`src/rtl/uart_pkg.sv`:
```
// Shared UART definitions: FSM states, parity codes and the bit-time divisor.
package uart_pkg;

  typedef enum logic [2:0] {IDLE, START, DATA, PARITY, STOP} uart_state_t;

  localparam int PAR_NONE = 0;
  localparam int PAR_ODD  = 1;
  localparam int PAR_EVEN = 2;

  // Rounded clocks per bit; the receiver uses the same divisor.
  function automatic int clks_per_bit(input int clk_hz, input int baud);
    return (clk_hz + baud / 2) / baud;
  endfunction

endpackage

```
`src/rtl/uart_baud_tick.sv`:
```
// Bit-time counter: wraps every CLKS_PER_BIT cycles; restart forces it to 0 on the next edge.
// tick flags the last cycle of a bit time, pre_tick the cycle before it; no backpressure.
module uart_baud_tick #(
  parameter int CLKS_PER_BIT = 16
) (
  input  logic clk,
  input  logic reset,
  input  logic restart,
  output logic tick,
  output logic pre_tick
);

  localparam int            CW   = $clog2(CLKS_PER_BIT);
  localparam logic [CW-1:0] LAST = CW'(CLKS_PER_BIT - 1);
  localparam logic [CW-1:0] PRE  = CW'(CLKS_PER_BIT - 2);

  if (CLKS_PER_BIT < 2) begin : g_bad_div
    $error("uart_baud_tick: CLKS_PER_BIT must be at least 2");
  end

  logic [CW-1:0] cnt;

  // Wrapping at LAST keeps bit boundaries on exact multiples of CLKS_PER_BIT.
  always_ff @(posedge clk) begin
    if (reset || restart || cnt == LAST) begin
      cnt <= '0;
    end else begin
      cnt <= cnt + 1'b1;
    end
  end

  assign tick     = (cnt == LAST);
  assign pre_tick = (cnt == PRE);

endmodule

```
`src/rtl/uart_tx_framer.sv`:
```
// UART TX framer: byte accepted on tx_valid && tx_ready; start bit drives tx the cycle after accept.
// tx_ready stays low mid-frame (upstream holds its byte) and reopens in the last stop-bit cycle.
module uart_tx_framer #(
  parameter int CLK_HZ    = 60_000_000,
  parameter int BAUD      = 115200,
  parameter int PARITY    = 0,
  parameter int STOP_BITS = 1
) (
  input  logic       clk,
  input  logic       reset,
  input  logic [7:0] tx_data,
  input  logic       tx_valid,
  output logic       tx_ready,
  output logic       tx,
  output logic       busy
);

  import uart_pkg::*;

  localparam int   CLKS_PER_BIT = clks_per_bit(CLK_HZ, BAUD);
  localparam logic LAST_STOP    = (STOP_BITS == 2);

  if (STOP_BITS != 1 && STOP_BITS != 2) begin : g_bad_stop
    $error("uart_tx_framer: STOP_BITS must be 1 or 2");
  end
  if (PARITY < PAR_NONE || PARITY > PAR_EVEN) begin : g_bad_parity
    $error("uart_tx_framer: PARITY must be 0, 1 or 2");
  end

  uart_state_t state_q, state_d;
  logic [7:0]  sh_q, sh_d;
  logic [2:0]  bit_q, bit_d;
  logic        stop_q, stop_d;
  logic        par_q, par_d;
  logic        tx_d, ready_d, busy_d;
  logic        accept, tick, pre_tick;

  assign accept = tx_valid && tx_ready;

  // Restarting on accept aligns the bit grid to the start bit; no further restarts within a frame.
  uart_baud_tick #(
    .CLKS_PER_BIT(CLKS_PER_BIT)
  ) u_baud (
    .clk      (clk),
    .reset    (reset),
    .restart  (accept),
    .tick     (tick),
    .pre_tick (pre_tick)
  );

  always_comb begin
    state_d = state_q;
    sh_d    = sh_q;
    bit_d   = bit_q;
    stop_d  = stop_q;
    par_d   = par_q;

    unique case (state_q)
      IDLE: begin
        if (accept) state_d = START;
      end
      START: begin
        if (tick) begin
          state_d = DATA;
          bit_d   = 3'd0;
        end
      end
      DATA: begin
        if (tick) begin
          sh_d = {1'b0, sh_q[7:1]};
          if (bit_q == 3'd7) begin
            state_d = (PARITY != PAR_NONE) ? uart_pkg::PARITY : STOP;
            stop_d  = 1'b0;
          end else begin
            bit_d = bit_q + 3'd1;
          end
        end
      end
      uart_pkg::PARITY: begin
        if (tick) begin
          state_d = STOP;
          stop_d  = 1'b0;
        end
      end
      STOP: begin
        if (tick) begin
          if (stop_q == LAST_STOP) begin
            state_d = accept ? START : IDLE;
          end else begin
            stop_d = 1'b1;
          end
        end
      end
      default: state_d = IDLE;
    endcase

    // Byte and its parity are captured once; tx_data is ignored for the rest of the frame.
    if (accept) begin
      sh_d  = tx_data;
      par_d = (PARITY == PAR_EVEN) ? ^tx_data : ~^tx_data;
    end

    unique case (state_d)
      START:            tx_d = 1'b0;
      DATA:             tx_d = sh_d[0];
      uart_pkg::PARITY: tx_d = par_d;
      default:          tx_d = 1'b1;
    endcase

    // Ready for the whole of the final stop-bit cycle so frames can run back to back.
    ready_d = (state_d == IDLE) ||
              (state_q == STOP && stop_q == LAST_STOP && pre_tick);
    busy_d  = (state_d != IDLE);
  end

  always_ff @(posedge clk) begin
    if (reset) begin
      state_q  <= IDLE;
      sh_q     <= '0;
      bit_q    <= '0;
      stop_q   <= 1'b0;
      par_q    <= 1'b0;
      tx       <= 1'b1;
      tx_ready <= 1'b0;
      busy     <= 1'b0;
    end else begin
      state_q  <= state_d;
      sh_q     <= sh_d;
      bit_q    <= bit_d;
      stop_q   <= stop_d;
      par_q    <= par_d;
      tx       <= tx_d;
      tx_ready <= ready_d;
      busy     <= busy_d;
    end
  end

endmodule

```
`config.mk`:
```
export PLATFORM = asap7
export DESIGN_NAME = uart_tx_framer
export DESIGN_NICKNAME = d
export VERILOG_FILES = /design/src/rtl/uart_pkg.sv /design/src/rtl/uart_baud_tick.sv /design/src/rtl/uart_tx_framer.sv
export SDC_FILE = /design/constraint.sdc
export NUM_CORES = 1
export LEC_CHECK = 0
export ABC_AREA = 1
export CAP_MARGIN = 20
export CORE_MARGIN = 0.75
export CORE_UTILIZATION = 60
export CORNER = WC
export CTS_CLUSTER_SIZE = 30
export DETAILED_ROUTE_END_ITERATION = 8
export DONT_BUFFER_PORTS = 1
export GPL_TIMING_DRIVEN = 0
export PLACE_DENSITY = 0.89
export SYNTH_ARGS = -nofsm -noshare
export SYNTH_HDL_FRONTEND = slang
export SYNTH_SLANG_ARGS = --single-unit
```
`constraint.sdc`:
```
# times in ps, capacitances in fF
create_clock -name clk -period 550 [get_ports clk]
set_clock_uncertainty 10 [all_clocks]
set_input_delay 55 -clock clk [delete_from_list [all_inputs] [get_ports clk]]
set_output_delay 55 -clock clk [all_outputs]
set_load 2 [all_outputs]
```
`asap7_excerpts/config.mk`:
```
# Excerpt of asap7/config.mk
# The design's config.mk overrides what is set with ?=.
export DONT_USE_CELLS          = *x1p*_ASAP7* *xp*_ASAP7*
export DONT_USE_CELLS          += SDF* ICG*
export MIN_ROUTING_LAYER       ?= M2
export MIN_CLK_ROUTING_LAYER   ?= M4
export MAX_ROUTING_LAYER       ?= M7
```
`asap7_excerpts/tech.lef`:
```
# Excerpt of asap7/lef/asap7_tech_1x_201209.lef
LAYER M2
  TYPE ROUTING ;
  DIRECTION HORIZONTAL ;
  WIDTH 0.018 ;
  PITCH 0.045 0.036 ;
END M2
LAYER M3
  TYPE ROUTING ;
  DIRECTION VERTICAL ;
  PITCH 0.036 ;
  WIDTH 0.018 ;
END M3
LAYER M4
  TYPE ROUTING ;
  DIRECTION HORIZONTAL ;
  PITCH 0.048 ;
  WIDTH 0.024 ;
END M4
LAYER M5
  TYPE ROUTING ;
  DIRECTION VERTICAL ;
  PITCH 0.048 ;
  WIDTH 0.024 ;
END M5
LAYER M6
  TYPE ROUTING ;
  DIRECTION HORIZONTAL ;
  PITCH 0.064 ;
  WIDTH 0.032 ;
END M6
LAYER M7
  TYPE ROUTING ;
  DIRECTION VERTICAL ;
  PITCH 0.064 ;
  WIDTH 0.032 ;
  TYPE ROUTING ;
  DIRECTION VERTICAL ;
END M7
# Excerpt of asap7/lef/asap7sc7p5t_28_R_1x_220121a.lef
SITE asap7sc7p5t
  CLASS CORE ;
  SIZE 0.054 BY 0.270 ;
END asap7sc7p5t
```
`asap7_excerpts/setRC.tcl`:
```
# Excerpt of asap7/setRC.tcl
# kohm/um and fF/um, for estimates until the routed wires are extracted.
set_layer_rc -layer M2 -resistance 4.62311E-02 -capacitance 1.84542E-01
set_layer_rc -layer M3 -resistance 3.63251E-02 -capacitance 1.53955E-01
set_layer_rc -layer M4 -resistance 2.03083E-02 -capacitance 1.89434E-01
set_layer_rc -layer M5 -resistance 1.93005E-02 -capacitance 1.71593E-01
set_layer_rc -layer M6 -resistance 1.18619E-02 -capacitance 1.76146E-01
set_layer_rc -layer M7 -resistance 1.25311E-02 -capacitance 1.47030E-01
set_wire_rc -signal -resistance 3.23151E-02 -capacitance 1.73323E-01
set_wire_rc -clock -resistance 5.13971E-02 -capacitance 1.44549E-01
```
`asap7_excerpts/cells.lib`:
```
/* An excerpt, not the whole library; the values are those that the flow read. Cells: for some kinds
   of gate, the type with the most total area after synthesis (run 1). It also covers part of the
   worst setup path after synthesis (run 1). Delay tables are given for some arcs of that path. Of
   an arc's conditions, only those that set its delay on the path are kept. The other tables are
   samples, cut to their first index points. Units and nominal conditions, the same in each file,
   are given once. Everything else is left out. */
/* asap7/lib/NLDM/asap7sc7p5t_AO_RVT_SS_nldm_211120.lib.gz */
library (asap7sc7p5t_AO_RVT_SS_nldm_211120) {
  delay_model : table_lookup;
  capacitive_load_unit (1,ff);
  leakage_power_unit : "1pW";
  time_unit : "1ps";
  voltage_unit : "1V";
  nom_temperature : 100;
  nom_voltage : 0.63;
  operating_conditions (PVT_0P63V_100C) {
    process : 1;
    temperature : 100;
    voltage : 0.63;
  }
  cell (AOI21x1_ASAP7_75t_R) {
    area : 0.11664;
    leakage_power () {
      value : 1808.77;
    }
    pin (Y) {
      direction : output;
      function : "(!A1 * !B) + (!A2 * !B)";
    }
    pin (A1) {
      direction : input;
      capacitance : 1.02945;
    }
    pin (A2) {
      direction : input;
      capacitance : 0.885352;
    }
    pin (B) {
      direction : input;
      capacitance : 1.06635;
    }
  }
}
/* asap7/lib/NLDM/asap7sc7p5t_OA_RVT_SS_nldm_211120.lib.gz */
library (asap7sc7p5t_OA_RVT_SS_nldm_211120) {
  lu_table_template (delay_template_7x7_x1) {
    variable_1 : input_net_transition;
    variable_2 : total_output_net_capacitance;
  }
  cell (OA21x2_ASAP7_75t_R) {
    area : 0.10206;
    pin (Y) {
      direction : output;
      function : "(A1 * B) + (A2 * B)";
      timing () {
        related_pin : "B";
        timing_sense : positive_unate;
        timing_type : combinational;
        when : "(A1 * !A2)";
        cell_fall (delay_template_7x7_x1) {
          index_1 ("5, 10, 20, 40, 80, 160, 320");
          index_2 ("1.44, 2.88, 5.76, 11.52, 23.04, 46.08, 92.16");
          values ( \
            "24.9467, 29.4352, 37.1554, 51.5044, 79.5731, 135.442, 246.97", \
            "26.643, 31.1295, 38.8608, 53.213, 81.2857, 137.155, 248.69", \
            "30.3804, 34.8714, 42.6134, 56.975, 85.0518, 140.928, 252.465", \
            "37.3183, 41.8519, 49.6834, 63.9772, 92.1073, 147.991, 259.507", \
            "47.5286, 52.336, 60.3197, 74.8555, 102.922, 158.789, 270.358", \
            "60.8769, 66.2162, 74.7021, 89.465, 117.649, 173.489, 284.991", \
            "77.9815, 84.0129, 93.2655, 108.562, 136.915, 192.841, 304.463" \
          );
        }
      }
    }
    pin (A1) {
      direction : input;
      capacitance : 0.513005;
    }
    pin (A2) {
      direction : input;
      capacitance : 0.542924;
    }
    pin (B) {
      direction : input;
      capacitance : 0.531608;
    }
  }
}
/* asap7/lib/NLDM/asap7sc7p5t_SEQ_RVT_SS_nldm_220123.lib */
library (asap7sc7p5t_SEQ_RVT_SS_nldm_220123) {
  lu_table_template (delay_template_7x7) {
    variable_1 : input_net_transition;
    variable_2 : total_output_net_capacitance;
  }
  power_lut_template (passive_power_template_7x1) {
    variable_1 : input_transition_time;
  }
  cell (DFFHQNx1_ASAP7_75t_R) {
    area : 0.2916;
    leakage_power () {
      value : 3148.24;
    }
    pin (QN) {
      direction : output;
      function : "IQN";
      timing () {
        related_pin : "CLK";
        timing_sense : non_unate;
        timing_type : rising_edge;
        cell_fall (delay_template_7x7) {
          index_1 ("5, 10, 20, 40, 80, 160, 320");
          index_2 ("0.72, 1.44, 2.88, 5.76, 11.52, 23.04, 46.08");
          values ( \
            "68.9433, 77.2515, 90.3294, 109.369, 140.568, 197.644, 309.42", \
            "70.7562, 79.0601, 92.1511, 111.196, 142.39, 199.458, 311.233", \
            "74.375, 82.6789, 95.7604, 114.813, 145.952, 203.077, 314.854", \
            "81.2066, 89.5065, 102.591, 121.647, 152.842, 209.916, 321.694", \
            "91.8459, 100.137, 113.216, 132.27, 163.476, 220.554, 332.333", \
            "106.723, 115.02, 128.135, 147.19, 178.431, 235.508, 347.295", \
            "127.73, 135.986, 149.019, 168.13, 199.333, 256.593, 368.331" \
          );
        }
      }
    }
    pin (CLK) {
      direction : input;
      capacitance : 0.446638;
      internal_power () {
        when : "(!D * !QN)";
        fall_power (passive_power_template_7x1) {
          index_1 ("5, 10");
          values ( \
            "0.451302, 0.449199" \
          );
        }
      }
    }
    pin (D) {
      direction : input;
      capacitance : 0.524726;
    }
    ff (IQN,IQNN) {
      clocked_on : "CLK";
      next_state : "!D";
    }
  }
}
/* asap7/lib/NLDM/asap7sc7p5t_SIMPLE_RVT_SS_nldm_211120.lib.gz */
library (asap7sc7p5t_SIMPLE_RVT_SS_nldm_211120) {
  lu_table_template (delay_template_7x7_x1) {
    variable_1 : input_net_transition;
    variable_2 : total_output_net_capacitance;
  }
  cell (NAND2x1_ASAP7_75t_R) {
    area : 0.08748;
    leakage_power () {
      value : 1019.9;
    }
    pin (Y) {
      direction : output;
      function : "(!A) + (!B)";
    }
    pin (A) {
      direction : input;
      capacitance : 0.924899;
    }
    pin (B) {
      direction : input;
      capacitance : 0.924444;
    }
  }
  cell (NOR3x1_ASAP7_75t_R) {
    area : 0.16038;
    pin (Y) {
      direction : output;
      function : "(!A * !B * !C)";
      timing () {
        related_pin : "C";
        timing_sense : negative_unate;
        timing_type : combinational;
        cell_fall (delay_template_7x7_x1) {
          index_1 ("5, 10, 20, 40, 80, 160, 320");
          index_2 ("0.72, 1.44, 2.88, 5.76, 11.52, 23.04, 46.08");
          values ( \
            "15.7691, 19.5935, 26.9731, 41.3043, 69.4832, 125.443, 237.077", \
            "17.5891, 21.3952, 28.8048, 43.1635, 71.3573, 127.365, 238.947", \
            "21.1273, 24.9383, 32.3581, 46.7081, 74.9288, 130.758, 242.245", \
            "28.5744, 32.5892, 40.0258, 54.0007, 82.4205, 138.407, 249.68", \
            "39.6988, 45.216, 54.5485, 69.8358, 97.7624, 153.396, 264.805", \
            "55.9695, 63.5235, 76.3218, 96.8361, 129.54, 184.665, 295.663", \
            "80.6099, 90.7924, 107.354, 136.018, 179.993, 247.55, 359.533" \
          );
        }
      }
    }
    pin (A) {
      direction : input;
      capacitance : 1.23665;
    }
    pin (B) {
      direction : input;
      capacitance : 1.19875;
    }
    pin (C) {
      direction : input;
      capacitance : 1.15363;
    }
  }
}
```
* The excerpt's cells in the synthesized netlist (run 1)
Cells by type:
- DFFHQNx1 | count 28, area 8.165 sq um
- AOI21x1 | count 17, area 1.983 sq um
- NAND2x1 | count 19, area 1.662 sq um
- NOR3x1 | count 2, area 0.321 sq um
- OA21x2 | count 3, area 0.306 sq um
- types not in the excerpt (20) | count 117, area 11.154 sq um
- total | count 186, area 23.590 sq um

* Worst setup path after synthesis (run 1), arc by arc
OpenSTA, ideal clock, no wires.
Start of the path: path type register to register, clock arrival at the launching flip-flop 0.0 ps
Arc by arc:
- DFFHQNx1 | pins CLK->QN, transitions rise->fall, slew at the input 0.0 ps, load capacitance 5.27 fF, arc delay 104.3 ps
- NAND2x2 | pins B->Y, transitions fall->rise, slew at the input 77.1 ps, load capacitance 2.07 fF, arc delay 34.1 ps
- NOR3x1 | pins C->Y, transitions rise->fall, slew at the input 38.6 ps, load capacitance 3.11 fF, arc delay 40.6 ps
- NAND2x2 | pins B->Y, transitions fall->rise, slew at the input 48.6 ps, load capacitance 4.61 fF, arc delay 38.1 ps
- NOR2x1 | pins B->Y, transitions rise->fall, slew at the input 51.4 ps, load capacitance 4.48 fF, arc delay 45.8 ps
- NAND2x2 | pins B->Y, transitions fall->rise, slew at the input 54.3 ps, load capacitance 1.76 fF, arc delay 27.6 ps
- NAND2x1 | pins B->Y, transitions rise->fall, slew at the input 30.4 ps, load capacitance 1.45 fF, arc delay 20.1 ps
- OA21x2 | pins B->Y, transitions fall->fall, slew at the input 22.7 ps, load capacitance 1.81 fF, arc delay 32.5 ps
- NOR2x2 | pins A->Y, transitions fall->rise, slew at the input 19.9 ps, load capacitance 0.52 fF, arc delay 15.1 ps
End of the path: arrival time 358.2 ps, data required time 510.0 ps, setup slack 151.8 ps

==> reports/qor.txt, run 1 <==
Worst Path Required: 601 ps
H-tree level count: 1
Routed WL: 381 um
First-pass DRT Iterations: 3
hold path start: reset
Cells after DPL: 232
VDD IR-drop max: 1.23 mV
Setup Viol. Count Final: 0
Max Freq: 1980 MHz
die width: 7.77 um
WP data arrival: 555 ps
gr usage total: 0.0877
commonest non-fill, non-tap cell in the layout: DFFHQNx1
post-route ant nets: 0
Initial Utilization: 0.606
ant diodes: 0
CP startpoint kind: flip-flop
post-synthesis cell count: 186
Fin Setup TNS: 0 ps
Post-CTS Setup Repair Bufs: 0
syn nets: 197
Sink Count: 28
most frequent cells in the layout: DFFHQNx1 (28), INVx1 (27), BUFx2 (24)
Max Fanout on Critical Path: 9
synth warn: 1
DRC: 0
vias: 1580
Slowest cell on crit path: DFFHQNx1
Hold Crit Class: input port to flip-flop
DRT iter0 DRCs: 5
RSZ-0062 raised after global routing: false
Leak: 0.313 uW
CP Cell Sequence: NAND2x1, NOR2x2, NAND3x1, AND3x1, AOI21x1, BUFx2, AOI21x1, BUFx2
clk buf depth: 2
area grow syn2layout: 13.0%
# IOs: 14
vias in the first global route: 1565
fin. max-slew vios: 0
Hold Fails Final Rpt: 0
synthesized area: 23.6 um^2
die footprint: 60.4 um^2
max incr delay on CP: 126 ps
GR Overflow Total: 0
top cells by area, synth: DFFHQNx1 (35%), AOI21x1 (8.4%), NAND2x1 (7.0%)
Inserted Clock Buffers: 3
CP Capture Type: flip-flop
DR WL/cell: 1.49 um
Die Ht: 7.77 um
Max transition margin: 0.567
cell taking the most area after synthesis: DFFHQNx1
library cells used by synthesis: 25
fin crit period: 505 ps
number of max-cap violations: 0
status: completed
syn_area_per_cell: 0.127 um^2
CTS tree: built
fin crit share: 0.918
critical setup path kind: flip-flop to flip-flop
crit path from: state_q[2]
core area: 38.9 um^2
Layout Nets: 221
Yosys top cell area share: 0.346
Slew @ Worst Pin: 139 ps
Port Buffer Count: 0
routability congestion estimate: 0.520
worst flop-to-flop path startpoint: state_q[2]
Seq cells post-synth: 28
layout cell share with drive strength beyond 1: 0.311
first-pass GRT wire length: 662 um
Clock Latency Late Sink: 78 ps
DR vias/cell: 6.20
Pwr Density: 3690 mW/mm^2
non-filler cells, final: 255
sequential share of the synthesized area: 0.346
PnR worst setup slack: 45.4 ps
clock slew at reported path FFs: 73 ps
pre-CTS WS: 125 ps
DPL Wire Length: 279 um
Root Buffer: BUFx2
largest net degree at the start of global routing: 16
row count: 23
## path summary, 6_finish.rpt
check	endpoint	slack, ps	depth (start not counted)
max	sh_q[6]	45	8
min	bit_q[1]	4	3
max reg2reg	sh_q[6]	45	8
min reg2reg	bit_q[2]	68	1
## layout make-up
class | count | area, um^2
well taps | 46 | 1.34
clock buffers | 4 | 0.335
multi-input cells | 125 | 13.9
fillers | 178 | 12.2
flip-flops and latches | 28 | 8.16
inverters | 31 | 1.41
repair buffers | 19 | 1.39
plain buffers | 2 | 0.146
## per-stage QoR
| step | hold WS (ps) | instance area, um^2 | util | power (uW) |
|---|---|---|---|---|
| CTS | 0.297 | 26.5 | 0.681 | 98.0 |
| floorplan | 56.1 | 23.6 | - | 74.8 |
| detailed placement | 57.0 | 24.9 | 0.641 | 76.6 |
| global placement | 56.7 | 24.9 | 0.641 | 76.2 |
| finish | 3.77 | 26.7 | 0.685 | 98.4 |
| global route | 0.257 | 26.7 | 0.685 | 101 |
## state kept, by name, indices dropped and copies added, names as in the netlist
register / cells
busy: 1
par_q: 1
sh_q: 8
tx_ready: 1
tx: 1
u_baud.cnt: 10
state_q: 3
bit_q: 3
## layer usage
| metal | GRT usage | wire (um) |
|---|---|---|
| M2 | 0.178 | 141 |
| M5 | 0.0268 | 10 |
| M3 | 0.200 | 204 |
| M7 | 0 | 0 |
| M6 | 0 | 0 |
| M4 | 0.0163 | 24 |
## kinds of logic after synthesis
| logic type | count (synthesis) | share of synthesized area |
|---|---|---|
| AOI/OAI and AO/OA | 38 | 0.185 |
| buffers and inverters | 33 | 0.0661 |
| and+or+nand+nor | 80 | 0.355 |
| DFF | 28 | 0.346 |
| xor gates and xnor gates | 7 | 0.0476 |
## synth_stat cells
| master | number |
|---|---|
| INVx2 | 4 |
| OA211x2 | 1 |
| XOR2x2 | 7 |
| AOI211x1 | 1 |
| NAND3x1 | 3 |
| OAI21x1 | 7 |
| AO21x1 | 5 |
| NOR2x2 | 6 |
| BUFx2 | 2 |
| AOI21x1 | 17 |
| AND3x2 | 1 |
| AND3x1 | 11 |
| NOR3x1 | 2 |
| NOR2x1 | 13 |
| NAND2x1 | 19 |
| DFFHQNx1 | 28 |
| OR3x1 | 6 |
| AOI22x1 | 2 |
| INVx1 | 27 |
| AO32x1 | 2 |
| AND2x2 | 8 |
| NAND2x2 | 9 |
| OR4x1 | 1 |
| AND3x4 | 1 |
| OA21x2 | 3 |
## critical path: cells and delay by family, from the launching register on
kind                   cells  cell delay, ps
flip-flops                 1             126
AND/OR/NAND/NOR            4             249
buffers and inverters      2              66
AO/OA/AOI/OAI              2              34
## what timing repair did
item,in CTS,in global routing
endpoints found under the hold margin,7,5
resized for setup,0,0
hold buffers,17,2
## where the power goes
group / internal, uW / switching (uW)
Sequential: 51.7 / 2.11
Clock: 7.01 / 14.2
Combinational: 10.9 / 12.3
Power figures use the tool's default switching activity.
==> inputs of run 2 (changes only) <==
--- a/config.mk
+++ b/config.mk
@@ -13,8 +13,9 @@
 export CTS_CLUSTER_SIZE = 30
 export DETAILED_ROUTE_END_ITERATION = 8
 export DONT_BUFFER_PORTS = 1
-export GPL_TIMING_DRIVEN = 0
 export PLACE_DENSITY = 0.89
 export SYNTH_ARGS = -nofsm -noshare
 export SYNTH_HDL_FRONTEND = slang
+export SYNTH_HIERARCHICAL = 1
+export SYNTH_MINIMUM_KEEP_SIZE = 0
 export SYNTH_SLANG_ARGS = --single-unit
==> run 2 against run 1 <==
Effect of this change: via count is 8.5% lower; cell count down 4.7%; combinational power increased by 16%; count of clock-buffer cells in the layout fell by 1; critical path depth rose by 4; setup slack worse by 6.5 ps; synthesized area grew 7.4%; critical endpoint is now tx_ready.
==> reports/qor.txt, run 2 <==
post-synthesis xor/xnor area fraction: 0.0760 (was 0.0476)
CP Cell Sequence: AND2x4, NAND3x1, NOR2x1, INVx2, NAND2x1, NAND3x1, OAI21x1, INVx3, AND2x4, NAND2x2, AOI21x1, BUFx2 (was NAND2x1, NOR2x2, NAND3x1, AND3x1, AOI21x1, BUFx2, AOI21x1, BUFx2)
post-synthesis compound-gate area fraction: 0.159 (was 0.185)
Hold Crit Class: input port to flip-flop (unchanged)
wire length on M2: 125 um (was 141 um)
Slowest cell on crit path: DFFHQNx1 (unchanged)
Leak: 0.316 uW (was 0.313 uW)
Sink Count: 28 (unchanged)
DR WL M4: 24 um (unchanged)
Setup Viol. Count Final: 0 (unchanged)
fin crit share: 0.929 (was 0.918)
status: completed (unchanged)
vias in the first global route: 1468 (was 1565)
adder-cell share of the synthesized area: 0 (unchanged)
CP startpoint kind: flip-flop (unchanged)
Post-synth ARST share: 0 (unchanged)
max incr delay on CP: 115 ps (was 126 ps)
Yosys top cell area share: 0.322 (was 0.346)
core area: 40.2 um^2 (was 38.9 um^2)
die width: 8.00 um (was 7.77 um)
# IOs: 14 (unchanged)
library cells used by synthesis: 32 (was 25)
Slew @ Worst Pin: 270 ps (was 139 ps)
Port Buffer Count: 0 (unchanged)
row count: 23 (unchanged)
CP Capture Type: flip-flop (unchanged)
Max Fanout on Critical Path: 7 (was 9)
Max transition margin: 0.156 (was 0.567)
post-synthesis simple-gate area fraction: 0.349 (was 0.355)
most frequent cells in the layout: DFFHQNx1 (28), NOR2x1 (21), INVx1 (19) (was DFFHQNx1 (28), INVx1 (27), BUFx2 (24))
worst hold slack: 6.40 ps (was 3.77 ps)
GR Overflow Total: 0 (unchanged)
vias: 1446 (was 1580)
WL M3: 191 um (was 204 um)
RSZ-0062 raised after global routing: false (unchanged)
Max Freq: 1960 MHz (was 1980 MHz)
synthesized area: 25.3 um^2 (was 23.6 um^2)
Clock Latency Late Sink: 79 ps (was 78 ps)
top flop regs: u_baud/cnt: 10 flops, sh_q: 8 flops (was u_baud.cnt: 10 flops, sh_q: 8 flops)
H-tree level count: 1 (unchanged)
WP data arrival: 563 ps (was 555 ps)
cts repair resizes: 0 (unchanged)
critical setup path kind: flip-flop to flip-flop (unchanged)
Inserted Clock Buffers: 3 (unchanged)
area grow syn2layout: 6.39% (was 13.0%)
number of max-cap violations: 0 (unchanged)
synth warn: 33 (was 1)
Root Buffer: BUFx2 (unchanged)
First-pass DRT Iterations: 3 (unchanged)
most frequent cells after synthesis: DFFHQNx1 (28), NOR2x1 (21), INVx1 (19) (was DFFHQNx1 (28), INVx1 (27), NAND2x1 (19))
ant diodes: 0 (unchanged)
cell with the most instances after synthesis: DFFHQNx1 (unchanged)
worst path bufs/invs: 3 (was 2)
CTS tree: built (unchanged)
fin crit period: 511 ps (was 505 ps)
CP top delay family: simple AND/OR/NAND/NOR gates (unchanged)
Hold Fails Final Rpt: 0 (unchanged)
DRC: 0 (unchanged)
first-pass GRT wire length: 629 um (was 662 um)
Initial Utilization: 0.629 (was 0.606)
Worst Path Required: 601 ps (about the same)
syn nets: 197 (unchanged)
Post-CTS Setup Repair Bufs: 0 (unchanged)
routability congestion estimate: 0.541 (was 0.520)
top cells by area, synth: DFFHQNx1 (32%), NOR2x1 (7.3%), NOR2x2 (6.3%) (was DFFHQNx1 (35%), AOI21x1 (8.4%), NAND2x1 (7.0%))
max FFs per register: 10 (unchanged)
die footprint: 63.9 um^2 (was 60.4 um^2)
fin. max-slew vios: 0 (unchanged)
post-synthesis cell count: 186 (unchanged)
syn_area_per_cell: 0.136 um^2 (was 0.127 um^2)
VDD IR-drop max: 1.30 mV (was 1.23 mV)
Largest Register: u_baud/cnt (was u_baud.cnt)
DPL Wire Length: 273 um (was 279 um)
Primary FF master, synth: DFFHQNx1 (unchanged)
Layout Nets: 209 (was 221)
final core utilization: 0.670 (was 0.685)
post-route ant nets: 0 (unchanged)
Pwr Density: 3730 mW/mm^2 (was 3690 mW/mm^2)
commonest non-fill, non-tap cell in the layout: DFFHQNx1 (unchanged)
gr usage total: 0.0751 (was 0.0877)
layout cell share with drive strength beyond 1: 0.396 (was 0.311)
Die Ht: 8.00 um (was 7.77 um)
clock slew at reported path FFs: 73 ps (about the same)
DR WL/cell: 1.45 um (was 1.49 um)
DRT iter0 DRCs: 27 (was 5)
Routed WL: 353 um (was 381 um)
Fin Setup TNS: 0 ps (unchanged)
Seq cells post-synth: 28 (unchanged)
largest family of logic cells by synthesized area: simple AND/OR/NAND/NOR gates (unchanged)
clk buf depth: 2 (unchanged)
DR vias/cell: 5.95 (was 6.20)
largest net degree at the start of global routing: 17 (was 16)
sequential share of the synthesized area: 0.322 (was 0.346)
cell taking the most area after synthesis: DFFHQNx1 (unchanged)
Final Power: 101 uW (was 98.4 uW)
## run 2: cell types whose count changed after synthesis, sizes merged, moves of 5 or more
| cell | delta |
|---|---|
| NOR2 | +13 |
| NAND2 | -17 |
| AOI21 | -7 |
| AND2 | +5 |
| AND3 | -8 |
| BUF | +5 |
## run 2: cell families after synthesis
family | after synthesis
and+or+nand+nor | 76
DFF | 28
AOI/OAI and AO/OA | 36
xor gates and xnor gates | 12
buffers and inverters | 34
## run 2: per-stage QoR
stage                     area (um^2)  worst slack (ps)  instances
after floorplan                  25.3               106        186
after global placement           25.6              88.9        225
after detailed placement         25.6              78.5        225
after CTS                        26.8              39.0        241
after global routing             26.9              18.2        243
final                            26.9              38.8        243
## run 2: path summary, 6_finish.rpt
check	to	cells after the start	startpoint	slack [ps]
max	tx_ready	12	u_baud/cnt[0]	39
max reg2reg	tx_ready	12	u_baud/cnt[0]	39
min reg2reg	bit_q[1]	1	bit_q[1]	68
min	sh_q[3]	2	tx_data[3]	6
## run 2: cell type report
type / instances / area (um^2)
sequential: 28 / 8.16
clock inverter: 1 / 0.0729
timing repair buffer: 14 / 1.02
clock buffer: 3 / 0.219
inverter: 27 / 1.34
fill: 203 / 13.3
multi-input combinational: 124 / 14.8
tap: 46 / 1.34
## run 2: worst register-to-register path, delay by kind of cell (launching register included)
family	cells	stage delay (ps)
simple gates	7	233
compound gates	2	53
buf+inv	3	84
flops	1	115
## run 2: what timing repair did
item / 4_1_cts / 5_1_grt
hold buffers: 12 / 2
endpoints found under the hold margin: 12 / 2
endpoints found under the setup margin: 0 / 0
## run 2: layer usage
metal  vias to the layer above  part of all wire  global-route usage
M4                          13             0.068              0.0183
M5                           0             0.028              0.0219
M2                         766              0.35               0.156
M1                         605                 -                   -
M7                           -                 0                   0
M6                           0                 0                   0
M3                          62              0.54               0.166
## run 2: where the power goes
part	internal (uW)	switching, uW
sequential	51.9	2.00
clock	5.14	14.3
combinational	12.8	14.1
